$ cat src/rtl/bf_sequencer.sv
`timescale 1ns/1ps
// bf_sequencer: fetches BF program bytes from a synchronous ROM and issues single-cycle tape ops.
// Latency: 2 cycles per +,-,<,>; '.' ',' '[' ']' add a tape read or host handshake; scans take 2 cycles/byte.
// Backpressure: '.' holds out_valid/out_data until out_ready; ',' holds in_ready until in_valid.
//
// Ports:
//   clk, rst                 single rising-edge clock, asynchronous active-high reset
//   start                    begin a run at pc=0 (only from IDLE/HALT/ERR)
//   prog_addr / prog_data    ROM address (= pc) and the byte for last cycle's address
//   t_plus/t_minus/t_prev/t_next  tape op pulses (cell+1, cell-1, ptr-1, ptr+1)
//   t_outp / t_rdata         tape read pulse; cell value is valid the following cycle
//   t_write / t_wdata        tape write pulse and data (last accepted host input byte)
//   out_valid/out_ready/out_data  '.' result to the host
//   in_ready/in_valid/in_data     ',' input from the host
//   busy / halted / error    run status
module bf_sequencer #(
    parameter int PC_W    = 8,
    parameter int DEPTH_W = 8
) (
    input  logic            clk,
    input  logic            rst,
    input  logic            start,
    output logic [PC_W-1:0] prog_addr,
    input  logic [7:0]      prog_data,
    output logic            t_plus,
    output logic            t_minus,
    output logic            t_prev,
    output logic            t_next,
    output logic            t_outp,
    input  logic [7:0]      t_rdata,
    output logic            t_write,
    output logic [7:0]      t_wdata,
    output logic            out_valid,
    input  logic            out_ready,
    output logic [7:0]      out_data,
    output logic            in_ready,
    input  logic            in_valid,
    input  logic [7:0]      in_data,
    output logic            busy,
    output logic            halted,
    output logic            error
);

    // Program characters
    localparam logic [7:0] CH_NUL   = 8'h00;
    localparam logic [7:0] CH_PLUS  = 8'h2B;  // +
    localparam logic [7:0] CH_COMMA = 8'h2C;  // ,
    localparam logic [7:0] CH_MINUS = 8'h2D;  // -
    localparam logic [7:0] CH_DOT   = 8'h2E;  // .
    localparam logic [7:0] CH_LT    = 8'h3C;  // <
    localparam logic [7:0] CH_GT    = 8'h3E;  // >
    localparam logic [7:0] CH_LBR   = 8'h5B;  // [
    localparam logic [7:0] CH_RBR   = 8'h5D;  // ]

    localparam logic [PC_W-1:0]    PC_ZERO   = '0;
    localparam logic [PC_W-1:0]    PC_ONE    = {{(PC_W-1){1'b0}}, 1'b1};
    localparam logic [PC_W-1:0]    PC_MAX    = '1;
    localparam logic [DEPTH_W-1:0] DEPTH_ZERO = '0;
    localparam logic [DEPTH_W-1:0] DEPTH_ONE  = {{(DEPTH_W-1){1'b0}}, 1'b1};
    localparam logic [DEPTH_W-1:0] DEPTH_MAX  = '1;

    typedef enum logic [3:0] {
        S_IDLE,
        S_FETCH,
        S_DECODE,
        S_RDWAIT,
        S_CHK,
        S_OUT_WAIT,
        S_IN_WAIT,
        S_SCAN_F,
        S_SCAN_B,
        S_HALT,
        S_ERR
    } state_t;

    // Which instruction issued the pending tape read
    typedef enum logic [1:0] {
        OP_DOT,
        OP_LBR,
        OP_RBR
    } op_t;

    state_t               state;
    op_t                  op_q;
    logic [PC_W-1:0]      pc;
    logic [DEPTH_W-1:0]   depth;
    logic [7:0]           cell_q;
    logic [7:0]           wdata_q;
    logic                 scan_cmp;   // 0: address phase of a scan byte, 1: compare phase

    logic                 pc_last;
    logic                 pc_first;
    logic [PC_W-1:0]      pc_inc;
    logic [PC_W-1:0]      pc_dec;
    logic                 depth_full;
    logic                 depth_one;
    logic [DEPTH_W-1:0]   depth_inc;
    logic [DEPTH_W-1:0]   depth_dec;

    assign pc_last    = (pc == PC_MAX);
    assign pc_first   = (pc == PC_ZERO);
    assign pc_inc     = pc + PC_ONE;
    assign pc_dec     = pc - PC_ONE;
    assign depth_full = (depth == DEPTH_MAX);
    assign depth_one  = (depth == DEPTH_ONE);
    assign depth_inc  = depth + DEPTH_ONE;
    assign depth_dec  = depth - DEPTH_ONE;

    assign prog_addr = pc;
    assign busy      = (state != S_IDLE) && (state != S_HALT) && (state != S_ERR);
    assign halted    = (state == S_HALT);
    assign error     = (state == S_ERR);

    // Tape pulses are decoded straight from the ROM byte in DECODE so the op lands in the
    // same cycle the instruction is seen; the ROM output is itself registered.
    always_comb begin
        t_plus  = 1'b0;
        t_minus = 1'b0;
        t_prev  = 1'b0;
        t_next  = 1'b0;
        t_outp  = 1'b0;
        if (state == S_DECODE) begin
            case (prog_data)
                CH_PLUS:                t_plus  = 1'b1;
                CH_MINUS:               t_minus = 1'b1;
                CH_LT:                  t_prev  = 1'b1;
                CH_GT:                  t_next  = 1'b1;
                CH_DOT, CH_LBR, CH_RBR: t_outp  = 1'b1;
                default:                ;
            endcase
        end
    end

    assign t_write = (state == S_IN_WAIT) && in_valid && in_ready;
    // During the write cycle the fresh host byte must already be on t_wdata; afterwards the
    // register holds it.
    assign t_wdata = t_write ? in_data : wdata_q;

    always_ff @(posedge clk or posedge rst) begin
        if (rst) begin
            state     <= S_IDLE;
            op_q      <= OP_DOT;
            pc        <= PC_ZERO;
            depth     <= DEPTH_ZERO;
            cell_q    <= 8'h00;
            wdata_q   <= 8'h00;
            scan_cmp  <= 1'b0;
            out_valid <= 1'b0;
            out_data  <= 8'h00;
            in_ready  <= 1'b0;
        end else begin
            case (state)
                S_IDLE, S_HALT, S_ERR: begin
                    if (start) begin
                        pc       <= PC_ZERO;
                        depth    <= DEPTH_ZERO;
                        scan_cmp <= 1'b0;
                        state    <= S_FETCH;
                    end
                end

                S_FETCH: state <= S_DECODE;

                S_DECODE: begin
                    case (prog_data)
                        CH_NUL: state <= S_HALT;
                        CH_DOT: begin
                            op_q  <= OP_DOT;
                            state <= S_RDWAIT;
                        end
                        CH_LBR: begin
                            op_q  <= OP_LBR;
                            state <= S_RDWAIT;
                        end
                        CH_RBR: begin
                            op_q  <= OP_RBR;
                            state <= S_RDWAIT;
                        end
                        CH_COMMA: begin
                            in_ready <= 1'b1;
                            state    <= S_IN_WAIT;
                        end
                        // Tape ops and comment bytes simply advance
                        default: begin
                            if (pc_last) begin
                                state <= S_ERR;
                            end else begin
                                pc    <= pc_inc;
                                state <= S_FETCH;
                            end
                        end
                    endcase
                end

                S_RDWAIT: begin
                    cell_q <= t_rdata;
                    if (op_q == OP_DOT) begin
                        out_data  <= t_rdata;
                        out_valid <= 1'b1;
                        state     <= S_OUT_WAIT;
                    end else begin
                        state <= S_CHK;
                    end
                end

                S_CHK: begin
                    if (op_q == OP_LBR) begin
                        // '[' enters the scan one past itself, so both outcomes need pc+1
                        if (pc_last) begin
                            state <= S_ERR;
                        end else begin
                            pc <= pc_inc;
                            if (cell_q != 8'h00) begin
                                state <= S_FETCH;
                            end else begin
                                depth    <= DEPTH_ONE;
                                scan_cmp <= 1'b0;
                                state    <= S_SCAN_F;
                            end
                        end
                    end else begin
                        if (cell_q == 8'h00) begin
                            if (pc_last) begin
                                state <= S_ERR;
                            end else begin
                                pc    <= pc_inc;
                                state <= S_FETCH;
                            end
                        end else if (pc_first) begin
                            state <= S_ERR;
                        end else begin
                            depth    <= DEPTH_ONE;
                            pc       <= pc_dec;
                            scan_cmp <= 1'b0;
                            state    <= S_SCAN_B;
                        end
                    end
                end

                S_OUT_WAIT: begin
                    if (out_ready) begin
                        out_valid <= 1'b0;
                        if (pc_last) begin
                            state <= S_ERR;
                        end else begin
                            pc    <= pc_inc;
                            state <= S_FETCH;
                        end
                    end
                end

                S_IN_WAIT: begin
                    if (in_valid) begin
                        wdata_q  <= in_data;
                        in_ready <= 1'b0;
                        if (pc_last) begin
                            state <= S_ERR;
                        end else begin
                            pc    <= pc_inc;
                            state <= S_FETCH;
                        end
                    end
                end

                S_SCAN_F: begin
                    scan_cmp <= ~scan_cmp;
                    if (scan_cmp) begin
                        if (prog_data == CH_NUL) begin
                            state <= S_ERR;
                        end else if (prog_data == CH_LBR && depth_full) begin
                            state <= S_ERR;
                        end else if (pc_last) begin
                            // Either another byte or the byte after the closing ']' is needed
                            state <= S_ERR;
                        end else begin
                            pc <= pc_inc;
                            if (prog_data == CH_LBR) begin
                                depth <= depth_inc;
                            end else if (prog_data == CH_RBR) begin
                                depth <= depth_dec;
                                if (depth_one) begin
                                    state <= S_FETCH;
                                end
                            end
                        end
                    end
                end

                S_SCAN_B: begin
                    scan_cmp <= ~scan_cmp;
                    if (scan_cmp) begin
                        if (prog_data == CH_LBR && depth_one) begin
                            // The matching '[' sits before the originating ']', so pc+1 is safe
                            depth <= DEPTH_ZERO;
                            pc    <= pc_inc;
                            state <= S_FETCH;
                        end else if (prog_data == CH_RBR && depth_full) begin
                            state <= S_ERR;
                        end else if (pc_first) begin
                            state <= S_ERR;
                        end else begin
                            pc <= pc_dec;
                            if (prog_data == CH_RBR) begin
                                depth <= depth_inc;
                            end else if (prog_data == CH_LBR) begin
                                depth <= depth_dec;
                            end
                        end
                    end
                end

                default: state <= S_IDLE;
            endcase
        end
    end

endmodule

$ cat config.mk
export PLATFORM = ihp-sg13g2
export DESIGN_NAME = bf_sequencer
export DESIGN_NICKNAME = d
export VERILOG_FILES = /design/src/rtl/bf_sequencer.sv
export SDC_FILE = /design/constraint.sdc
export NUM_CORES = 1
export LEC_CHECK = 0
export ABC_AREA = 1
export BUFFER_PORTS_ARGS = -buffer_cell sg13g2_buf_2
export CORE_MARGIN = 18
export CORE_UTILIZATION = 49
export DETAILED_ROUTE_END_ITERATION = 10
export GPL_ROUTABILITY_DRIVEN = 0
export PLACE_DENSITY = 0.69
export SLEW_MARGIN = 5
export SYNTH_ARGS = -nofsm -noshare
export SYNTH_HDL_FRONTEND = slang
export SYNTH_SLANG_ARGS = --single-unit
$ cat constraint.sdc
create_clock -name clk -period 1.73 [get_ports clk]
set_input_delay 0.173 -clock clk [delete_from_list [all_inputs] [get_ports clk]]
set_output_delay 0.173 -clock clk [all_outputs]
set_load 0.005 [all_outputs]
==> results of run 1 <==
## worst max path at each step
stage	from	endpoint	slack, ps	cells after the start
finish	state[0]$_DFFE_PP0P_	depth[0]$_DFFE_PP0P_	180	11
global route	state[1]$_DFFE_PP0P_	t_wdata[0]	1	9
CTS	state[1]$_DFFE_PP0P_	t_wdata[0]	70	9
detailed placement	prog_data[1]	prog_addr[3]$_DFFE_PP0P_	130	14
global placement	prog_data[5]	prog_addr[1]$_DFFE_PP0P_	180	14
floorplan	prog_addr[0]$_DFFE_PP0P_	depth[0]$_DFFE_PP0P_	420	11
## metrics by stage
stage	cell area [um2]	hold slack [ps]	utilization, %	instances
4_1_cts	7340	112	55.8	663
2_1_floorplan	6660	266	-	580
3_5_place_dp	7170	281	54.4	647
3_3_place_gp	7170	276	54.4	647
6_report	7440	123	56.5	671
5_1_grt	7440	111	56.5	671
## per-layer routing
metal / global-route usage (%) / share of wire, % / vias up
Metal2: 19.6 / 51 / 1647
Metal1: - / - / 2014
Metal4: 0.0196 / 3.7 / 2
Metal5: 0 / 0.22 / -
Metal3: 12.9 / 45 / 103
## repair_timing
item                                    CTS  global route
hold buffers                              0             0
pin swaps                                 0             4
gates resized for setup                   2             4
setup buffers                             0             8
endpoints found under the setup margin    6            22
## flip-flops by register name, summed over array words and instances (netlist names)
| name | flops |
|---|---|
| cell_q | 8 |
| state | 4 |
| wdata_q | 8 |
| scan_cmp | 1 |
| out_valid | 1 |
| prog_addr | 8 |
| depth | 8 |
| out_data | 8 |
| in_ready | 1 |
| op_q | 2 |
## power groups by stage
stage                     registers [mW]  logic, mW  clock network [mW]
after floorplan                     2.21       1.52                   0
after global placement              2.28       1.84                   0
after detailed placement            2.29       1.87                   0
after CTS                           2.27       1.89               0.479
after global routing                2.30       2.19               0.516
final                               2.27       1.93               0.461
## layout make-up
type | count | area [um2]
Clock inverter | 7 | 38.1
Timing Repair Buffer | 92 | 818
Inverter | 79 | 437
Clock buffer | 9 | 131
Fill cell | 828 | 5730
Multi-Input combinational cell | 435 | 3620
Sequential cell | 49 | 2400
## cell usage after synthesis, drive strengths merged
master / number / area (um2)
nand2: 198 / 1470
a21o: 1 / 12.7
dfrbpq: 49 / 2400
nand4: 3 / 32.7
inv: 79 / 437
nand2b: 8 / 72.6
o21ai: 46 / 417
nor2b: 16 / 156
nand3b: 5 / 63.5
a21oi: 22 / 205
xnor2: 6 / 87.1
nand3: 39 / 354
nor3: 9 / 103
buf: 17 / 218
nor2: 82 / 628
## tightest hold or removal path, stage by stage
cell and delay, ps:
buf_2 60, inv_1 40, o21ai_1 60
## logic make-up (layout without fill, tap and decap cells)
logic type / count (synthesis) / count (layout)
buffers and inverters: 96 / 187
AO/OA/AOI/OAI: 69 / 69
AND/OR/NAND/NOR: 360 / 360
XOR/XNOR: 6 / 6
flip-flops: 49 / 49
==> flow_summary_export.csv, run 1 <==
group,metric,value,unit
timing,setup_violations,0,
detailed_routing,drt_iter0_drc,184,
synthesis,yosysSeqAreaShare,36.1,%
placement,dp_hpwl,10900,um
synthesis,ys_ff_latch,49,
detailed_routing,dr_wl_metal4,498,um
pwr,combPwrFrac,41.4,%
pwr,leakagePower,380,nW
global_route,gr-total-overflow,0,
clocking,cts-root-buf,"buf_4",
critical_path,reg2reg_to,"depth[0]$_DFFE_PP0P_",
timing,fin_crit,1550,ps
pwr,peakVddDrop,28800,uV
clocking,cts.sinks,49,
detailed_routing,vias_per_cell,5.61,
layout,layout_commonest_cell,"nand2_1",
floorplan,io_pins,64,
timing,layout_setup_ws,181,ps
global_route,grt_util_all_layers,7.95,%
job,drv_cap,0,
floorplan,die_area,23300,um2
floorplan,die_x,153,um
synthesis,synth_xor_area_share,1.31,%
layout,diodes,0,
clocking,cts.path.max_buffers,2,
timing,final_hold_viol_count,0,
critical_path,worstPathRequired,1850,ps
clocking,insertion_delay,240,ps
critical_path,path_class,"register to register",
hold_path,whs_endpoint,"cell_q[2]$_DFFE_PP0P_",
outcome,status,"finished, final reports clean",
pwr,powerDensity,626,nW/um2
global_route,grt_pass1_wl,22000,um
timing,slew_violations,0,
critical_path,path_cells,"nor2_1 > nand2_2 > nand2_1 > inv_1 > nand2_1 > nand2_1 > nor2_2 > nor2b_2 > nand2_2 > nand2_1 > nand2_1",
hold_path,min_path_cells,3,
critical_path,rr_startpoint,"state[0]$_DFFE_PP0P_",
timing,fin_tns_setup,0,ps
floorplan,n_tap_cell,0,
clocking,numCtsBuffers,9,
timing,fmax,645,MHz
global_route,grt_max_degree,9,
critical_path,slowest_stage,"dfrbpq_1",
critical_path,crit_family,"simple AND/OR/NAND/NOR gates",
timing,rsz0062_at_grt,"no",
placement,place_ws,127,ps
global_route,antenna_found_initial,0,
critical_path,critPathLaunchType,"register",
pwr,internal-power,2.99,mW
critical_path,r2r_cells,11,
detailed_routing,vias,3766,
timing,drv_fanout,0,
critical_path,path_max_fanout,8,
timing,period_share,89.6,%
layout,syn2layout_area_growth,11.8,%
synthesis,yosys.area_share.simple,43.3,%
detailed_routing,drc,0,
timing,clock_skew,6.95,ps
floorplan,core-area,13200,um2
critical_path,regToRegSetupSlack,180,ps
clocking,cts_tree,"done",
critical_path,crit_arrival,1670,ps
synthesis,muxShareOfSynthArea,0,%
pwr,power,4.66,mW
global_route,grt_pass1_vias,3866,
floorplan,std_cell_rows,30,
hold_path,hp-start,"t_rdata[2]",
detailed_routing,wl_per_cell,20.0,um
layout,nNetsFinal,695,
synthesis,synth_comb_area_leader,"simple AND/OR/NAND/NOR gates",
synthesis,netlist_instances,580,
detailed_routing,antenna_left,0,
synthesis,yosys_warnings,1,
critical_path,cp_common_cell,"nand2_1",
pwr,pwr-share-clk,9.9,%
critical_path,end_kind,"register",
pwr,power.share.switching,35.7,%
hold_path,hold_class,"input port to register",
floorplan,start_util,50.5,%
layout,final_layout_size_suffix_gt1_share,16.5,%
timing,tightest_slew,373,ps
pwr,power_frac_seq,48.7,%
pwr,power.switching,1.66,mW
detailed_routing,drt-total-wl,13400,um
clocking,htreeDepth,3,
floorplan,fp.dieH,153,um
detailed_routing,drt_pass1_iterations,4,
synthesis,synth.distinct_cells,24,
synthesis,syn-num-nets,609,
layout,final_cell_mix,"nand2_1, inv_1, nor2_1, buf_2, dfrbpq_1",
synthesis,syn_area,6660,um2
synthesis,avgSynthCellArea,11.5,um2
detailed_routing,wl_metal3,6020,um
critical_path,max_stage_delay,230,ps
synthesis,synth_compound_area_share,9.54,%
placement,io_buffers,63,
clocking,clk_pin_slew,50,ps
timing,max_slew_margin,85.1,%
detailed_routing,wl_metal2,6840,um
critical_path,critical_path_buf_inv_count,1,
No activity file was read; power rests on OpenSTA's default activity.
==> run 2: changes to the inputs <==
--- a/config.mk
+++ b/config.mk
@@ -7,11 +7,13 @@
 export LEC_CHECK = 0
 export ABC_AREA = 1
 export BUFFER_PORTS_ARGS = -buffer_cell sg13g2_buf_2
+export CAP_MARGIN = 20
 export CORE_MARGIN = 18
 export CORE_UTILIZATION = 49
 export DETAILED_ROUTE_END_ITERATION = 10
 export GPL_ROUTABILITY_DRIVEN = 0
 export PLACE_DENSITY = 0.69
+export RECOVER_POWER = 25
 export SLEW_MARGIN = 5
 export SYNTH_ARGS = -nofsm -noshare
 export SYNTH_HDL_FRONTEND = slang
==> run 2 against run 1 <==
Effect of this change:
- sequential share of layout area about the same
- flip-flop and latch count unchanged
- first-iteration DRC count decreased by 0.54%
- setup slack about the same
- non-clock buffer count unchanged
- critical path depth unchanged
- global-route usage unchanged
- largest cell class unchanged
==> flow_summary_export.csv, run 2 (synthesis results as in run 1) <==
group,metric,value,unit
critical_path,endpoint,"depth[0]$_DFFE_PP0P_",
layout,instances_no_fill,671,
timing,slew_violations,0,
global_route,antenna_found_initial,0,
critical_path,crit_arrival,1670,ps
critical_path,critPathLaunchType,"register",
detailed_routing,antenna_left,0,
detailed_routing,vias,3765,
clocking,insertion_delay,240,ps
layout,nNetsFinal,695,
critical_path,startpoint,"state[0]$_DFFE_PP0P_",
global_route,gr-total-overflow,0,
critical_path,worstPathRequired,1850,ps
critical_path,rr_startpoint,"state[0]$_DFFE_PP0P_",
timing,drv_fanout,0,
floorplan,io_pins,64,
floorplan,die_area,23300,um2
floorplan,std_cell_rows,30,
clocking,clk_pin_slew,50,ps
layout,utilization,56.5,%
floorplan,start_util,50.5,%
detailed_routing,wl_per_cell,19.9,um
layout,final_layout_size_suffix_gt1_share,16.2,%
timing,setup_violations,0,
floorplan,die_x,153,um
floorplan,fp.dieH,153,um
placement,dp_cells,647,
placement,io_buffers,63,
clocking,cts-root-buf,"buf_4",
global_route,grt_util_all_layers,7.95,%
layout,final_cell_mix,"nand2_1, inv_1, nor2_1, buf_2, dfrbpq_1",
global_route,grt_pass1_vias,3866,
clocking,cts.sinks,49,
critical_path,path_max_fanout,8,
floorplan,core-area,13200,um2
layout,syn2layout_area_growth,11.7,%
timing,clock_skew,6.73,ps
layout,design_area,7440,um2
critical_path,reg2reg_to,"depth[0]$_DFFE_PP0P_",
clocking,numCtsBuffers,9,
timing,final_hold_viol_count,0,
timing,rsz0062_at_grt,"no",
layout,diodes,0,
pwr,power,4.65,mW
timing,tightest_slew,374,ps
detailed_routing,drt_iter0_drc,183,
clocking,cts_tree,"done",
placement,placed_area,7170,um2
clocking,cts.path.max_buffers,2,
timing,max_slew_margin,85.1,%
global_route,grt_pass1_wl,22000,um
job,drv_cap,0,
layout,layout_commonest_cell,"nand2_1",
pwr,leakagePower,380,nW
layout,nFillCells,829,
global_route,grt_max_degree,9,
timing,fmax,646,MHz
critical_path,r2r_cells,11,
detailed_routing,vias_per_cell,5.61,
clocking,ctsHoldBuffers,0,
critical_path,path_class,"register to register",
timing,fin_crit,1550,ps
critical_path,end_kind,"register",
hold_path,hold_class,"input port to register",
floorplan,n_tap_cell,0,
outcome,status,"finished, final reports clean",
pwr,powerDensity,626,nW/um2
detailed_routing,drt_pass1_iterations,4,
timing,fin_tns_setup,0,ps
detailed_routing,drt-total-wl,13400,um
pwr,peakVddDrop,28800,uV
placement,dp_hpwl,10900,um
clocking,htreeDepth,3,
detailed_routing,drc,0,
timing,period_share,89.5,%
critical_path,regToRegSetupSlack,180,ps
-- run 2: how the worst min path moves through the flow --
stage / startpoint / to / slack [ps] / depth (start not counted)
final: t_rdata[2] / cell_q[2]$_DFFE_PP0P_ / 120 / 3
after global routing: t_rdata[1] / cell_q[1]$_DFFE_PP0P_ / 110 / 3
after CTS: t_rdata[0] / out_data[0]$_DFFE_PP0P_ / 110 / 3
after detailed placement: scan_cmp$_DFFE_PP0P_ / scan_cmp$_DFFE_PP0P_ / 280 / 2
after global placement: out_data[1]$_DFFE_PP0P_ / out_data[1]$_DFFE_PP0P_ / 280 / 2
after floorplan: scan_cmp$_DFFE_PP0P_ / scan_cmp$_DFFE_PP0P_ / 270 / 2
-- run 2: layout make-up --
class | instances | area (um2) | area share, %
clock buffers | 9 | 131 | 1.76
repair buffers | 92 | 815 | 11.0
multi-input cells | 435 | 3620 | 48.6
flip-flops and latches | 49 | 2400 | 32.3
inverters | 79 | 437 | 5.88
clock inverters | 7 | 38.1 | 0.512
-- run 2: critical path: stages, from the launching register on --
cell      delay (ps)
dfrbpq_1         230
nor2_1           180
nand2_2          160
nand2_1           90
inv_1            100
nand2_1           60
nand2_1           60
nor2_2            70
nor2b_2          180
nand2_2          160
nand2_1           80
nand2_1           50
-- run 2: through the flow --
| stage | hold slack, ps | setup slack [ps] |
|---|---|---|
| 6_report | 123 | 181 |
| 5_1_grt | 111 | 1.25 |
| 4_1_cts | 112 | 67.4 |
| 3_5_place_dp | 281 | 127 |
| 3_3_place_gp | 276 | 179 |
| 2_1_floorplan | 266 | 415 |
-- run 2: timing repair --
item                       4_1_cts  5_1_grt
pin swaps                        0        4
setup endpoints to repair        6       22
resized for setup                2        4
setup buffers                    0        8
-- run 2: where the power goes --
part / internal [mW] / total (mW) / switching [mW]
registers: 2.05 / 2.27 / 0.212
clock network: 0.204 / 0.462 / 0.258
logic: 0.735 / 1.93 / 1.19
-- run 2: routing by layer --
metal   up-vias  track usage [%]  wire, um
Metal5        -                0        29
Metal4        2           0.0196       487
Metal2     1644             19.6      6860
Metal3      105             12.9      6010
Metal1     2014                -         -
==> run 3: changes to the inputs <==
--- a/config.mk
+++ b/config.mk
@@ -8,6 +8,7 @@
 export ABC_AREA = 1
 export BUFFER_PORTS_ARGS = -buffer_cell sg13g2_buf_2
 export CAP_MARGIN = 20
+export CORE_ASPECT_RATIO = 2
 export CORE_MARGIN = 18
 export CORE_UTILIZATION = 49
 export DETAILED_ROUTE_END_ITERATION = 10
==> run 3 against run 2 <==
Effect of this change:
- global-route usage up 0.73 points
- die area grew 2.2%
- utilization down 0.37 points
- wire length rose by 8.5%
- first-iteration DRC count is 44% higher
- clock skew decreased by 2.5 ps
- critical path depth fell by 1
- setup slack got worse by 34 ps
- non-clock buffer count is 3 higher
- count of clock-buffer cells in the layout did not move
- hold slack gained 65 ps
- via count is 3.3% higher
==> flow_summary_export.csv, run 3 (synthesis results as in run 1) <==
group,metric,value,unit
pwr,internal-power,3.18,mW
floorplan,n_tap_cell,0,
critical_path,startpoint,"state[1]$_DFFE_PP0P_",
layout,nFillCells,825,
layout,utilization,56.1,%
global_route,antenna_found_initial,0,
outcome,status,"finished, final reports clean",
critical_path,path_max_fanout,8,
pwr,pwr-share-clk,13.9,%
floorplan,die_area,23800,um2
critical_path,reg2reg_to,"depth[2]$_DFFE_PP0P_",
placement,placed_area,7240,um2
detailed_routing,drt_iter0_drc,264,
placement,io_buffers,63,
timing,fin_tns_setup,0,ps
timing,tightest_slew,360,ps
floorplan,io_pins,64,
clocking,ctsHoldBuffers,0,
pwr,power_frac_seq,46.1,%
pwr,powerDensity,658,nW/um2
timing,layout_setup_ws,147,ps
critical_path,end_kind,"output pin",
clocking,numCtsBuffers,9,
detailed_routing,wl_per_cell,21.5,um
detailed_routing,drt-total-wl,14500,um
placement,place_ws,102,ps
timing,whs,187,ps
global_route,gr-total-overflow,0,
clocking,htreeDepth,3,
clocking,insertion_delay,180,ps
hold_path,hold_class,"input port to register",
clocking,cts-root-buf,"buf_8",
clocking,clk_pin_slew,30,ps
critical_path,path_class,"register to output pin",
detailed_routing,antenna_left,0,
layout,diodes,0,
pwr,power.share.switching,35.4,%
clocking,cts_tree,"done",
hold_path,hp-start,"t_rdata[1]",
timing,rsz0062_at_grt,"no",
timing,fmax,632,MHz
job,drv_cap,0,
layout,layout_commonest_cell,"nand2_1",
layout,design_area,7480,um2
hold_path,whs_endpoint,"out_data[1]$_DFFE_PP0P_",
global_route,grt_max_degree,9,
clocking,cts.sinks,49,
critical_path,crit_arrival,1410,ps
global_route,grt_pass1_wl,22700,um
pwr,peakVddDrop,9610,uV
critical_path,regToRegSetupSlack,180,ps
layout,final_cell_mix,"nand2_1, inv_1, nor2_1, dfrbpq_1, buf_2",
layout,final_layout_size_suffix_gt1_share,13.4,%
hold_path,min_path_cells,3,
detailed_routing,vias_per_cell,5.77,
layout,instances_no_fill,674,
timing,clock_skew,4.28,ps
timing,setup_violations,0,
critical_path,critPathLaunchType,"register",
placement,dp_hpwl,12100,um
critical_path,worstPathRequired,1560,ps
pwr,power.switching,1.74,mW
pwr,combPwrFrac,40.0,%
pwr,leakagePower,390,nW
detailed_routing,vias,3889,
layout,nNetsFinal,698,
critical_path,r2r_cells,11,
pwr,power,4.92,mW
floorplan,die_x,118,um
timing,final_hold_viol_count,0,
timing,drv_fanout,0,
timing,period_share,91.5,%
layout,syn2layout_area_growth,12.4,%
timing,slew_violations,0,
floorplan,start_util,49.9,%
timing,max_slew_margin,85.7,%
floorplan,fp.dieH,201,um
placement,dp_cells,657,
floorplan,core-area,13300,um2
clocking,cts.path.max_buffers,2,
timing,fin_crit,1580,ps
global_route,grt_util_all_layers,8.68,%
floorplan,std_cell_rows,43,
detailed_routing,drt_pass1_iterations,5,
critical_path,rr_startpoint,"state[0]$_DFFE_PP0P_",
global_route,grt_pass1_vias,3589,
detailed_routing,drc,0,
run 3: changes by cell type in the layout (fill, tap and decap cells not counted):
| cell | previous run | this run |
|---|---|---|
| buf_1 | 25 | 45 |
| buf_2 | 64 | 49 |
| buf_4 | 11 | 1 |
| buf_8 | 1 | 9 |
| nand2_1 | 188 | 189 |
| nand2_2 | 10 | 9 |
| nor2b_1 | 10 | 11 |
| nor2b_2 | 6 | 5 |
run 3: layer usage:
layer | GRT usage [%] | wire length (um) | part of all wire, %
Metal2 | 26.1 | 8420 | 58
Metal3 | 9.56 | 4700 | 32
Metal4 | 1.47 | 1400 | 9.6
Metal5 | 0 | 0 | 0
run 3: worst max-delay path, stage by stage (launching register included):
cell      delay, ps
dfrbpq_1        220
nor2b_2         150
nand2_1          90
nor2_1           90
nand2_1         140
nor2b_1         100
buf_2           140
buf_2           110
nor2_1           40
a21oi_1          60
buf_2            90
run 3: power by group through the flow:
stage / Clock (mW) / Combinational [mW] / Sequential, mW
2_1_floorplan: 0 / 1.52 / 2.21
3_3_place_gp: 0 / 1.89 / 2.27
3_5_place_dp: 0 / 1.93 / 2.29
4_1_cts: 0.699 / 1.94 / 2.27
5_1_grt: 0.743 / 2.20 / 2.31
6_report: 0.682 / 1.97 / 2.27
run 3: repair_timing:
action	CTS	global route
setup endpoints to repair	0	12
setup buffers	0	1
resized for setup	0	2
run 3: worst max-delay path by stage:
| stage | to | slack (ps) | depth (start not counted) |
|---|---|---|---|
| 6_report | t_wdata[1] | 150 | 10 |
| 3_5_place_dp | prog_addr[3]$_DFFE_PP0P_ | 100 | 14 |
| 5_1_grt | t_wdata[1] | 4 | 10 |
| 3_3_place_gp | prog_addr[4]$_DFFE_PP0P_ | 160 | 14 |
| 2_1_floorplan | depth[0]$_DFFE_PP0P_ | 420 | 11 |
| 4_1_cts | t_wdata[1] | 100 | 10 |
run 3: layout make-up:
cell class              count  area [um2]  area share (%)
multi-input cells         435        3610            48.2
repair buffers             95         786            10.5
flip-flops and latches     49        2400            32.1
clock buffers               9         212            2.84
clock inverters             7        38.1           0.509
inverters                  79         437            5.84
